==> config.mk <==
export PLATFORM = asap7
export DESIGN_NAME = seq_gen
export DESIGN_NICKNAME = d
export VERILOG_FILES = /design/src/rtl/seq_gen.sv
export SDC_FILE = /design/constraint.sdc
export NUM_CORES = 1
export LEC_CHECK = 0
export BUFFER_PORTS_ARGS = -buffer_cell BUFx2_ASAP7_75t_R
export CAP_MARGIN = 40
export CORE_ASPECT_RATIO = 0.9
export CORE_MARGIN = 1
export CORE_UTILIZATION = 23
export CORNER = BC
export DETAILED_ROUTE_END_ITERATION = 8
export SLEW_MARGIN = 25
export SYNTH_ARGS = -nofsm -noshare
export SYNTH_HDL_FRONTEND = slang
export SYNTH_SLANG_ARGS = --single-unit
==> constraint.sdc <==
# times in ps, capacitances in fF
create_clock -name clk -period 360 [get_ports clk]
set_input_delay 0 -clock clk [delete_from_list [all_inputs] [get_ports clk]]
set_output_delay 0 -clock clk [all_outputs]
set_load 3 [all_outputs]
==> src/rtl/seq_gen.sv <==
// seq_gen: repeats a fixed bit pattern reps times, with idle gaps between repetitions.
// Defining SEQ_GEN_PARITY_EN appends an even-parity bit to each repetition.
module seq_gen #(
    parameter int             PAT_W   = 4,
    parameter logic [PAT_W-1:0] PATTERN = 4'b1110,
    parameter int             GAP_LEN = 1
) (
    input  logic       clk,
    input  logic       reset,
    input  logic       start,
    input  logic [3:0] reps,
    output logic       sout,
    output logic       sout_vld,
    output logic       busy,
    output logic       done
);
    localparam int IW = $clog2(PAT_W);
    localparam logic [2:0] IDLE = 3'd0;
    localparam logic [2:0] SEND = 3'd1;
    localparam logic [2:0] GAP  = 3'd2;
`ifdef SEQ_GEN_PARITY_EN
    localparam logic [2:0] PAR  = 3'd3;
`endif
    localparam logic [2:0] DONE = 3'd4;

    logic [2:0]    state_q, state_d;
    logic [IW-1:0] idx_q, idx_d, idx_m1;
    logic [3:0]    reps_q, reps_d, rem;
    logic [3:0]    gap_q, gap_d;
    logic          sout_q, sout_d, vld_q, vld_d, busy_q, busy_d, done_q, done_d;
    logic          end_rep, load;

    assign idx_m1 = idx_q - 1'b1;

`ifdef SEQ_GEN_PARITY_EN
    // reps was already decremented on leaving bit 0, so PAR decides on it as-is
    assign end_rep = state_q == PAR;
    assign rem     = reps_q;
`else
    assign end_rep = state_q == SEND && idx_q == '0;
    assign rem     = reps_q - 4'd1;
`endif

    always_comb begin
        state_d = state_q;
        idx_d   = idx_q;
        reps_d  = reps_q;
        gap_d   = gap_q;
        sout_d  = 1'b0;
        vld_d   = 1'b0;
        busy_d  = 1'b0;
        done_d  = 1'b0;
        load    = 1'b0;
        case (state_q)
            IDLE: if (start && reps != 4'd0) begin
                reps_d = reps;
                load   = 1'b1;
            end
            SEND: if (idx_q != '0) begin
                idx_d  = idx_m1;
                sout_d = PATTERN[idx_m1];
                vld_d  = 1'b1;
                busy_d = 1'b1;
            end
`ifdef SEQ_GEN_PARITY_EN
            else begin
                state_d = PAR;
                reps_d  = reps_q - 4'd1;
                sout_d  = ^PATTERN;
                vld_d   = 1'b1;
                busy_d  = 1'b1;
            end
            PAR: ;
`endif
            GAP: begin
                busy_d = 1'b1;
                if (gap_q == 4'd0) load = 1'b1;
                else gap_d = gap_q - 4'd1;
            end
            DONE: state_d = IDLE;
            default: state_d = IDLE;
        endcase
        if (end_rep) begin
            reps_d = rem;
            if (rem == 4'd0) begin
                state_d = DONE;
                done_d  = 1'b1;
            end else if (GAP_LEN != 0) begin
                state_d = GAP;
                gap_d   = 4'(GAP_LEN - 1);
                busy_d  = 1'b1;
            end else begin
                load = 1'b1;
            end
        end
        if (load) begin
            state_d = SEND;
            idx_d   = IW'(PAT_W - 1);
            sout_d  = PATTERN[PAT_W-1];
            vld_d   = 1'b1;
            busy_d  = 1'b1;
        end
    end

    always_ff @(posedge clk or posedge reset) begin
        if (reset) begin
            state_q <= IDLE;
            idx_q   <= '0;
            reps_q  <= '0;
            gap_q   <= '0;
            sout_q  <= 1'b0;
            vld_q   <= 1'b0;
            busy_q  <= 1'b0;
            done_q  <= 1'b0;
        end else begin
            state_q <= state_d;
            idx_q   <= idx_d;
            reps_q  <= reps_d;
            gap_q   <= gap_d;
            sout_q  <= sout_d;
            vld_q   <= vld_d;
            busy_q  <= busy_d;
            done_q  <= done_d;
        end
    end

    assign sout     = sout_q;
    assign sout_vld = vld_q;
    assign busy     = busy_q;
    assign done     = done_q;
endmodule

# ---- Word-level counts from Yosys, hierarchy flattened
# Index checks and enable logic that the tools add are counted.
dict set report word_totals {
  register_bits 17
  in_bits 7
  output_inout_bits 4
  wordCells 61
}
dict set report classes {
  n_addsub 3
  magnitude_cmp 1
  eq_ne 3
  mux 31
  n_reduce_logical 15
}
# cell count
set op_table {}
lappend op_table {{$mux W4} 7}
lappend op_table {{$mux W1} 14}
lappend op_table {{$mux W3} 4}
lappend op_table {{$reduce_bool A2 Y1} 5}
lappend op_table {{$logic_not A4 Y1} 2}
lappend op_table {{$sub A4 B1 Y4 const B} 2}
lappend op_table {{$mux W2} 3}
lappend op_table {{$pmux W1 S2} 2}
lappend op_table {{$reduce_and A2 Y1} 2}
lappend op_table {{$reduce_bool A4 Y1} 1}
lappend op_table {{$eq A3 B1 Y1 const B} 1}
lappend op_table {{$eq A3 B2 Y1 const B} 1}
lappend op_table {{$logic_not A3 Y1} 1}
lappend op_table {{$lt A2 B3 Y1 const B} 1}
lappend op_table {{$ne A3 B1 Y1 const B} 1}
lappend op_table {{$reduce_or A3 Y1} 1}
lappend op_table {{$bmux W1 S2} 1}
lappend op_table {{$logic_and A1 B1 Y1} 2}
lappend op_table {{$logic_not A2 Y1} 1}
lappend op_table {{$sub A2 B1 Y2 const B} 1}

# ---- Logic depth before layout (Yosys ltp)
# Gate-level depths: netlist of the first run.
dict set report depth {
  ltp_word 6
  depth_mapped 5
  ltp_nobuf 4
}

# ---- Worst setup path after synthesis of the first run
# OpenSTA, ideal clock, no wires.
dict set report synth_path {
  path_kind {register to register}
  start {reg state_q[2]}
  end {reg gap_q[3]}
  setup_time_ps 5.9
  arrival_time_ps 146.2
  required_ps 354.1
  slack_ps 207.8
  stages_incl_launch_ff 5
  path_buffers 0
  period_less_slack_ps 152.2
  path_cell_list {DFFASRHQNx1 -> NAND2x1 -> OR3x1 -> OR2x2 -> OA211x2}
}
dict set report synth_via {
  elab_chain_cells 4
  word_cells_on_any_way 6
  classes_between {eq/ne (2); mux (3); reduce/logical (1)}
}
# element line
set synth_lines {}
lappend synth_lines {{start, declared} 26} ;# logic [2:0] state_q, state_d;
lappend synth_lines {{start signal, assigned} 116} ;# state_q <= state_d;
lappend synth_lines {{$eq A3 B2 Y1} 54} ;# case (state_q)
lappend synth_lines {{$mux W4} 54}
lappend synth_lines {{$mux W4} 85} ;# if (rem == 4'd0) begin
lappend synth_lines {{$mux W4 (*)} 83} ;# if (end_rep) begin
lappend synth_lines {{named net gap_d[3]} 29} ;# logic [3:0] gap_q, gap_d;
lappend synth_lines {{end signal, assigned} 119} ;# gap_q <= gap_d;
lappend synth_lines {{end, declared} 29}
# The timed path passes the listed nets; every way through them passes the cells marked *.
# A chain may end at the register's enable or synchronous reset.

# ---- Worst setup path after layout of the first run
dict set report layout_path {
  start {reg state_q[0]}
  end {reg idx_q[0]}
}
dict set report layout_via {
  elab_chain_cells 4
  word_cells_on_any_way 8
  classes_between {eq/ne (2); mux (2); reduce/logical (4)}
}
# element line
set layout_lines {}
lappend layout_lines {{$eq A3 B2 Y1 or $logic_not A3 Y1 (tied branches)} 54}
lappend layout_lines {{$pmux W1 S2} 54}
lappend layout_lines {{$reduce_bool A2 Y1 (no source line)} n/a}
lappend layout_lines {{$reduce_and A2 Y1 (no source line)} n/a}
lappend layout_lines {{end signal, assigned} 117} ;# idx_q <= idx_d;
lappend layout_lines {{end, declared} 27} ;# logic [IW-1:0] idx_q, idx_d, idx_m1;
# Several ways; a longest one is shown, not always the timed one.

==> summary.md, run 1 <==
| Metric | Value |
|---|---|
| FILL cells | 259 |
| Final setup margin | 189 ps |
| Pwr/cell area | 19800 mW/mm2 |
| CP max stage cell | DFFASRHQNx1 |
| Clk sink count | 17 |
| Critical Path RT | 381 ps |
| Multi-input gate area | 6.01 um2 |
| Clock Latency Late Sink | 32 ps |
| M4 wire length | 16 um |
| Crit Path Class | flip-flop to flip-flop |
| Cts repair resizes | 0 |
| Syn avg cell area | 0.149 um2 |
| Leading post-synthesis cells by cell area | DFFASRHQNx1 49%, NAND2x1 5.3%, AND2x2 4.7% |
| Int Pwr | 0.000201 W |
| Worst path bufs/invs | 0 |
| GRT overflow | 0 |
| DRT Pass-1 Iters | 2 |
| Worst-margin pin slew | 103 ps |
| Combinational fraction of design power | 49.1% |
| Relative slew slack | 67.7% |
| Final period util | 47.6% |
| DR top layer | M5 |
| Vias in the first global route | 870 |
| Setup WS pre-CTS | 194 ps |
| FMAX | 5.84 GHz |
| Synthesized area | 13.2 um2 |
| Maxcap violations | 0 |
| Crit-path leading delay family | simple AND/OR/NAND/NOR gates |
| I/O Buffers | 10 |
| Io pins | 11 |
| Most Frequent Cell on Critical Path | NAND2x1 |
| Vias/cell | 5.26 |
| Post-synthesis compound-gate area fraction | 18.2% |
| DRC Markers | 0 |
| First-pass GRT wire length | 378 um |
| Dpl hpwl | 168 um |
| Postcts setup bufs | 0 |
| Reg clk slew, reported paths | 21 ps |
| Final setup viols | 0 |
| R2R Setup Slk | 189 ps |
| Initial DRC count | 19 |
| Final net count | 132 |
| Register area share after synthesis | 49.0% |
| CP Max Fanout | 9 |
| Sequential group share of total power | 40.1% |
| Maximum root-to-sink buffer count | 2 |
| Main combinational cell family by area after synthesis | simple AND/OR/NAND/NOR gates |
| DR vias | 926 |
| Slowest stage delay, CP | 65 ps |
| Setup tns final | 0 ps |
| Area Overhead vs Synth | 27.8% |
| CP arrival | 192 ps |
| Startpoint Class | flip-flop |
| Cell chain of the critical path | AND4x2 -> NAND2x1 -> OA21x2 -> NAND2x1 |
| Crit. End Element | flip-flop |
| Seq cells post-synth | 17 |
| Switching power | 0.000132 W |
| N_diodes | 0 |
| Reg2reg start | state_q[0] |
| Core area | 55.7 um2 |
| Worst min-delay path class | input pin to async pin |
| Row count | 26 |
| Minimum clock period | 171 ps |
| WL M3 | 104 um |
| Clock share of power | 10.9% |
| Storage element area | 6.44 um2 |
| Status | finished clean |
| Worst R2R End | idx_q[0] |
| Yosys warns | 1 |
| R2R cell count | 4 |
| Post-Synthesis Cells | 88 |
| Adder-cell share of the synthesized area | 0% |
| Post-synth top area share | 49.0% |
| H-tree depth | 1 |
| TritonCTS clock tree | done |
| DIE WIDTH | 9.97 um |
| Final Max Tran Viols | 0 |
| Total CTS buffers | 3 |
| Starting Density | 23.6% |
| Antenna-violating nets left | 0 |
| Routability Congestion | 0.543 |
| Largest net degree at the start of global routing | 18 |
| XOR/XNOR Fraction of Synth Area | 2.44% |
| Post-synth cell types | 27 |
| Routed WL | 221 um |
| Maximum vdd drop | 2380 uV |
| Post-synthesis simple-gate area fraction | 25.1% |
| Share of layout cells above drive strength 1 | 35.5% |
| Die area | 91.5 um2 |
| WL/cell | 1.26 um |
| M2 WL | 90 um |
| Final Hold Viols | 0 |
| Die H | 9.17 um |
| RSZ-0062 raised after global routing | false |
| Yosys top cell by area | DFFASRHQNx1 |
| Skew final | 2.28 ps |
| CTS root buffer | BUFx2 |
| Switching power share of the total | 39.6% |
| Pleak | 7.54 nW |
| Gr usage total | 3.24% |
==> kinds of logic (layout without fill, tap and decap cells) <==
kind of cell	after synthesis	count (layout)
AOI/OAI and AO/OA	19	19
xor gates and xnor gates	2	2
buffers and inverters	14	34
DFF	17	17
other	1	17
and+or+nand+nor	35	35
==> area by class of cell <==
type / instances / area share (%)
clock buffer: 4 / 1.73
tap: 52 / 9.02
sequential: 17 / 38.3
tie: 17 / 4.42
inverter: 13 / 3.38
multi-input combinational: 56 / 35.7
timing repair buffer: 17 / 7.37
==> what timing repair did <==
item | CTS | global route
setup endpoints to repair | 0 | 0
hold endpoints to repair | 21 | 0
hold buffers | 7 | 0
==> cell usage in the layout (no fill, tap or decap), drive strengths merged <==
cell type / instances
AND2: 8
AND3: 3
AND4: 2
AND5: 2
AO21: 2
AO221: 2
AO32: 1
AOI21: 3
AOI211: 1
BUF: 21
DFFASRHQN: 17
INV: 13
NAND2: 8
NOR2: 2
OA21: 4
OA211: 2
OA221: 1
OAI21: 2
OAI22: 1
OR2: 2
OR3: 4
OR4: 4
TIEHI: 17
XNOR2: 2
==> flip-flops by register name, summed over array words and instances (netlist names) <==
signal	count
gap_q	4
done	1
idx_q	2
sout_vld	1
sout	1
state_q	3
reps_q	4
busy	1
==> worst register-to-register path, stage delays in order, from the launching register on <==
cell and delay, ps:
DFFASRHQNx1 65, AND4x2 40, NAND2x1 18, OA21x2 24, NAND2x1 12
==> power by group through the flow <==
| stage | sequential [W] | clock [W] | combinational [W] |
|---|---|---|---|
| after CTS | 0.000133 | 0.0000365 | 0.000163 |
| after detailed placement | 0.000134 | 0 | 0.000162 |
| after floorplan | 0.000126 | 0 | 0.000149 |
| after global routing | 0.000135 | 0.0000391 | 0.000170 |
| after global placement | 0.000135 | 0 | 0.000160 |
| final | 0.000133 | 0.0000361 | 0.000163 |
==> synth_stat cells <==
master,n
AOI211x1,1
OR4x1,4
NAND2x1,8
AND5x1,2
OR2x2,2
OA221x2,1
AO32x1,1
AND2x4,1
TIEHIx1,1
AND4x1,1
OA211x2,2
OAI22x1,1
INVx1,13
AND2x2,7
AO21x1,2
AND3x1,3
AOI21x1,3
OAI21x1,2
AO221x2,2
XNOR2x2,2
DFFASRHQNx1,17
NOR2x1,2
OR3x2,1
AND4x2,1
OR3x1,3
BUFx3,1
OA21x2,4
==> routing by layer <==
metal / up-vias / track usage, %
M5: 0 / 1.41
M1: 359 / -
M7: - / 0
M4: 10 / 1.61
M2: 525 / 6.67
M3: 32 / 6.16
M6: 0 / 0
==> through the flow <==
step / cell area (um2) / utilization (%) / hold slack, ps / cells / power (W)
detailed placement: 16.0 / 28.7 / 17.4 / 165 / 0.000296
global route: 16.8 / 30.2 / 0.353 / 176 / 0.000344
CTS: 16.8 / 30.2 / 1.05 / 176 / 0.000333
global placement: 16.0 / 28.7 / 17.0 / 165 / 0.000295
floorplan: 13.9 / - / 1.88 / 104 / 0.000275
finish: 16.8 / 30.2 / 0.862 / 176 / 0.000333
==> how the worst max path moves through the flow <==
stage | start | to | slack, ps | cells after the start
after floorplan | state_q[2] | gap_q[3] | 208 | 4
final | state_q[0] | idx_q[0] | 189 | 4
after detailed placement | state_q[0] | idx_q[0] | 194 | 4
after global placement | state_q[0] | sout | 194 | 4
after global routing | state_q[0] | idx_q[0] | 185 | 4
after CTS | state_q[0] | sout | 190 | 4
(Power assumes the default switching activity.)
==> inputs of run 2 (changes only) <==
==> constraint.sdc (replaced) <==
# times in ps, capacitances in fF
create_clock -name clk -period 160 [get_ports clk]
set_input_delay 0 -clock clk [delete_from_list [all_inputs] [get_ports clk]]
set_output_delay 0 -clock clk [all_outputs]
set_load 3 [all_outputs]
==> run 2 against run 1 <==
Sequential share of layout area decreased by 2.0 points. Core utilization increased by 1.7 points. Final cell count rose by 5.7%. Worst hold slack worse by 0.52 ps. Global-route usage is 0.18 points higher. Flip-flop and latch count stayed put. Largest cell class unchanged. Critical path type unchanged. Routed wire length is 11% higher. Largest power group unchanged. Critical path depth unchanged. Clock power is 130% higher.
==> summary.md, run 2 (same netlist as run 1, synthesis figures left out) <==
| Metric | Value |
|---|---|
| Crit Path Class | flip-flop to flip-flop |
| Vias/cell | 5.29 (+0.55%) |
| Worst-margin pin slew | 103 ps (-0.483 ps) |
| N_diodes | 0 (unchanged) |
| Area post-placement | 16.7 um2 (+4.2%) |
| CP arrival | 188 ps (-5 ps) |
| FMAX | 6.31 GHz (+8.0%) |
| Setup tns final | 0 ps (unchanged) |
| Row count | 26 (unchanged) |
| Routability Congestion | 0.584 (+7.5%) |
| GRT overflow | 0 (unchanged) |
| Gr usage total | 3.42% (+0.18 points) |
| Status | finished clean |
| I/O Buffers | 10 (unchanged) |
| H-tree depth | 1 (unchanged) |
| DRC Markers | 0 (unchanged) |
| Io pins | 11 (unchanged) |
| Initial DRC count | 7 (-12) |
| CTS root buffer | BUFx2 |
| DIE WIDTH | 9.97 um (unchanged) |
| Pwr/cell area | 46500 mW/mm2 (+130%) |
| Pleak | 8.43 nW (+12%) |
| Final Hold Viols | 0 (unchanged) |
| Maximum vdd drop | 5850 uV (+150%) |
| Startpoint Class | flip-flop |
| Area Overhead vs Synth | 35.0% |
| Reg clk slew, reported paths | 21 ps (about the same) |
| M2 WL | 90 um (unchanged) |
| Routed WL | 246 um (+11%) |
| Core area | 55.7 um2 (unchanged) |
| First-pass GRT wire length | 405 um (+7.1%) |
| Dpl hpwl | 187 um (+11%) |
| Largest registers | gap_q x4, reps_q x4, state_q x3 |
| Antenna-violating nets left | 0 (unchanged) |
| Share of layout cells above drive strength 1 | 41.0% (+5.6 points) |
| Final period util | 99.0% (+51 points) |
| Crit. End Element | flip-flop |
| DRT Pass-1 Iters | 3 (+1) |
| TritonCTS clock tree | done |
| Total CTS buffers | 3 (unchanged) |
| Skew final | 2.53 ps (+0.254 ps) |
| Minimum clock period | 158 ps (-12.8 ps) |
| Die area | 91.5 um2 (unchanged) |
| Final Max Tran Viols | 0 (unchanged) |
| CP Max Fanout | 6 (-3) |
| Maxcap violations | 0 (unchanged) |
| Relative slew slack | 67.8% (+0.15 points) |
| M4 wire length | 20 um (+25%) |
| Die H | 9.17 um (unchanged) |
| Clk sink count | 17 (unchanged) |
| Largest net degree at the start of global routing | 18 (unchanged) |
| Final net count | 142 (+7.6%) |
| WL/cell | 1.32 um (+5.3%) |
| Commonest non-fill, non-tap cell in the layout | BUFx2 |
| R2R Setup Slk | 2 ps (-187 ps) |
| WL M3 | 125 um (+20%) |
| RSZ-0062 raised after global routing | true |
| DR vias | 984 (+6.3%) |
| Most frequent cells in the layout | 21 x BUFx2, 17 x DFFASRHQNx1, 17 x TIEHIx1 |
| Maximum root-to-sink buffer count | 2 (unchanged) |
| R2R cell count | 4 (unchanged) |
| Starting Density | 23.6% (unchanged) |
| Post-Route Utilization | 31.9% (+1.7 points) |
| Vias in the first global route | 938 (+7.8%) |
| Worst R2R End | busy |
| Final setup viols | 0 (unchanged) |
| Worst min-delay path class | input pin to async pin |
| Reg2reg start | state_q[2] |
| Clock Latency Late Sink | 33 ps (about the same) |
| Critical Path RT | 189 ps (-192 ps) |
| Cell area after layout | 17.8 um2 (+5.6%) |
[run 2: changes by cell type in the layout (fill, tap and decap cells not counted)]
cell    delta
BUFx3      +9
OR3x2      +1
OR3x1      -1
BUFx6f     +1
[run 2: through the flow]
step	total power, W	instances	setup slack (ps)	hold slack [ps]
floorplan	0.000619	104	7.81	1.88
global placement	0.000713	172	4.51	17.3
detailed placement	0.000718	172	1.57	17.4
CTS	0.000802	183	2.20	0.142
global route	0.000851	186	-0.477	0.397
finish	0.000825	186	1.52	0.337
[run 2: layer usage]
| layer | vias up | global-route usage [%] | share of wire (%) |
|---|---|---|---|
| M1 | 379 | - | - |
| M2 | 530 | 7.02 | 37 |
| M3 | 65 | 6.66 | 51 |
| M4 | 10 | 1.79 | 8.1 |
| M5 | 0 | 1.19 | 4.1 |
| M6 | 0 | 0 | 0 |
| M7 | - | 0 | 0 |
[run 2: cell type report]
cell class                      instances  area, um2
Sequential cell                        17       6.44
Clock buffer                            4      0.292
Multi-Input combinational cell         56       6.02
Inverter                               13      0.569
Timing Repair Buffer                   27       2.17
Tap cell                               52       1.52
Fill cell                             248       38.0
Tie cell                               17      0.744
[run 2: report_power, final]
| group | total (W) | switching, W | internal (W) | leakage, nW |
|---|---|---|---|---|
| Clock | 0.0000820 | 0.0000486 | 0.0000334 | 0.174 |
| Combinational | 0.000466 | 0.000218 | 0.000248 | 6.34 |
| Sequential | 0.000278 | 0.0000494 | 0.000228 | 1.91 |
| Total | 0.000825 | 0.000316 | 0.000510 | 8.43 |
[run 2: how the worst max path moves through the flow]
stage | startpoint | to | slack (ps)
after detailed placement | state_q[2] | gap_q[3] | 2
final | state_q[2] | busy | 2
after global placement | state_q[2] | gap_q[3] | 5
after CTS | state_q[2] | gap_q[3] | 2
after global routing | state_q[1] | busy | -0.5
after floorplan | state_q[2] | gap_q[3] | 8
[run 2: repair_timing]
item | CTS | global route
gates cloned | 0 | 0
endpoints found under the setup margin | 1 | 3
setup buffers | 0 | 3
hold endpoints to repair | 21 | 0
pin swaps | 0 | 1
gates resized for setup | 1 | 0
hold buffers | 7 | 0
[run 2: worst max-delay path, cell delays in order (launching register included)]
cell and delay, ps:
DFFASRHQNx1 57, NAND2x1 26, NOR2x1 19, AO221x2 29, OR3x2 24
==> inputs of run 3 (changes only) <==
--- a/config.mk
+++ b/config.mk
@@ -11,6 +11,7 @@
 export CORE_MARGIN = 1
 export CORE_UTILIZATION = 23
 export CORNER = BC
+export CTS_BUF_LIST = BUFx8_ASAP7_75t_R BUFx16f_ASAP7_75t_R
 export DETAILED_ROUTE_END_ITERATION = 8
 export SLEW_MARGIN = 25
 export SYNTH_ARGS = -nofsm -noshare
==> run 3 against run 2 <==
Routed wire length down 1.2%. Flip-flop and latch count stayed put. Via count down 2.0%. Register-to-register slack about the same. Global-route usage barely moved. Sequential power hardly changed. First-iteration DRC count shrank 43%. Sequential share of layout area fell by 0.21 points. Total power is 5.2% higher.
==> summary.md, run 3 (same netlist as run 1, synthesis figures left out) <==
| Metric | Value |
|---|---|
| R2R cell count | 4 (unchanged) |
| Maximum root-to-sink buffer count | 2 (unchanged) |
| M2 WL | 95 um (+5.6%) |
| Final period util | 98.4% (-0.68 points) |
| Total CTS buffers | 3 (unchanged) |
| Share of layout cells above drive strength 1 | 39.4% (-1.7 points) |
| Post-Route Utilization | 32.1% (+0.18 points) |
| Final Max Tran Viols | 0 (unchanged) |
| M4 wire length | 17 um (-15%) |
| Die H | 9.17 um (unchanged) |
| Maxcap violations | 0 (unchanged) |
| Antenna-violating nets left | 0 (unchanged) |
| H-tree depth | 1 (unchanged) |
| Clk sink count | 17 (unchanged) |
| N_diodes | 0 (unchanged) |
| CTS root buffer | BUFx8 |
| GRT overflow | 0 (unchanged) |
| Pleak | 8.60 nW (+2.0%) |
| Routed WL | 243 um (-1.2%) |
| Reg clk slew, reported paths | 10 ps (-11 ps) |
| Clock Latency Late Sink | 33 ps (about the same) |
| Initial DRC count | 4 (-3) |
| Setup WS pre-CTS | 1.57 ps (unchanged) |
| Minimum clock period | 157 ps (-1.09 ps) |
| Maximum vdd drop | 6050 uV (+3.3%) |
| Worst min-delay path class | input pin to async pin |
| Final setup margin | 2.61 ps (+1.09 ps) |
| Area Overhead vs Synth | 35.8% |
| Dpl hpwl | 187 um (unchanged) |
| Setup tns final | 0 ps (unchanged) |
| Most frequent cells in the layout | 17 x DFFASRHQNx1, 17 x TIEHIx1, 17 x BUFx2 |
| WL M3 | 124 um (-0.80%) |
| Final net count | 140 (-1.4%) |
| Largest net degree at the start of global routing | 18 (unchanged) |
| CP Max Fanout | 7 (+1) |
| FMAX | 6.35 GHz (+0.69%) |
| Worst-margin pin slew | 104 ps (+0.924 ps) |
| Core area | 55.7 um2 (unchanged) |
| Reg2reg start | state_q[0] |
| Status | finished clean |
| DIE WIDTH | 9.97 um (unchanged) |
| Io pins | 11 (unchanged) |
| Final setup viols | 0 (unchanged) |
| Largest registers | gap_q x4, reps_q x4, state_q x3 |
| Pwr/cell area | 48600 mW/mm2 (+4.6%) |
| DRC Markers | 0 (unchanged) |
| CP arrival | 178 ps (-10 ps) |
| Vias/cell | 5.24 (-0.97%) |
| TritonCTS clock tree | done |
| Worst setup path start | state_q[0] |
| FILL cells | 248 (unchanged) |
| Critical Path RT | 181 ps (-9 ps) |
| Final Hold Viols | 0 (unchanged) |
| WL/cell | 1.32 um (-0.15%) |
| DRT Pass-1 Iters | 3 (unchanged) |
| RSZ-0062 raised after global routing | false |
| R2R Setup Slk | 3 ps (about the same) |
| Routability Congestion | 0.584 (unchanged) |
| Row count | 26 (unchanged) |
| Die area | 91.5 um2 (unchanged) |
| Skew final | 1.39 ps (-1.14 ps) |
| Startpoint Class | flip-flop |
| I/O Buffers | 10 (unchanged) |
| Vias in the first global route | 943 (+0.53%) |
| Starting Density | 23.6% (unchanged) |
| Gr usage total | 3.40% (-0.016 points) |
| Relative slew slack | 67.6% (-0.29 points) |
| Worst R2R End | busy |
| First-pass GRT wire length | 404 um (-0.25%) |
| Crit Path Class | flip-flop to flip-flop |
| DR vias | 964 (-2.0%) |
| Crit. End Element | flip-flop |
-- run 3: changes by cell type in the layout (fill, tap and decap cells not counted), sizes merged --
| cell | delta |
|---|---|
| BUF | -3 |
| INV | +1 |
-- run 3: layout make-up --
class                      count  area, um2  share of cell area [%]
sequential                    17       6.44                    36.1
multi-input combinational     56       6.02                    33.7
timing repair buffer          25       2.00                    11.2
tap                           52       1.52                    8.49
tie                           17      0.744                    4.16
inverter                      13      0.569                    3.18
clock buffer                   3      0.525                    2.94
clock inverter                 1     0.0437                   0.245
-- run 3: what timing repair did --
action,4_1_cts,5_1_grt
gates resized for setup,0,1
setup endpoints to repair,0,3
endpoints found under the hold margin,21,0
setup buffers,0,1
hold buffers,7,0
-- run 3: worst max-delay path: stages (launching register included) --
cell         delay [ps]
DFFASRHQNx1          48
BUFx6f               18
AND5x1               35
AO221x2              29
OR3x2                13
-- run 3: power by group --
part           internal [W]  leakage, nW  switching, W  total, W
clock network     0.0000864        0.473     0.0000524  0.000139
logic              0.000237         6.22      0.000212  0.000449
registers          0.000230         1.91     0.0000507  0.000281
-- run 3: through the flow --
stage / cell area [um2] / hold slack [ps] / power, W / instances
floorplan: 13.9 / 1.88 / 0.000619 / 104
global placement: 16.7 / 17.3 / 0.000713 / 172
detailed placement: 16.7 / 17.4 / 0.000718 / 172
CTS: 17.8 / 1.99 / 0.000860 / 183
global route: 17.9 / 3.60 / 0.000895 / 184
finish: 17.9 / 2.50 / 0.000869 / 184
-- run 3: worst max path at each step --
stage	endpoint	slack (ps)	depth (start not counted)
finish	busy	3	4
global route	busy	0.7	4
CTS	gap_q[3]	0.8	4
detailed placement	gap_q[3]	2	4
global placement	gap_q[3]	5	4
floorplan	gap_q[3]	8	4
-- run 3: routing by layer --
metal,track usage [%],share of wire [%],up-vias
M7,0,0,-
M6,0,0,0
M5,1.09,2.5,0
M4,1.70,7.0,10
M3,6.69,51,50
M2,7.06,39,529
M1,-,-,375
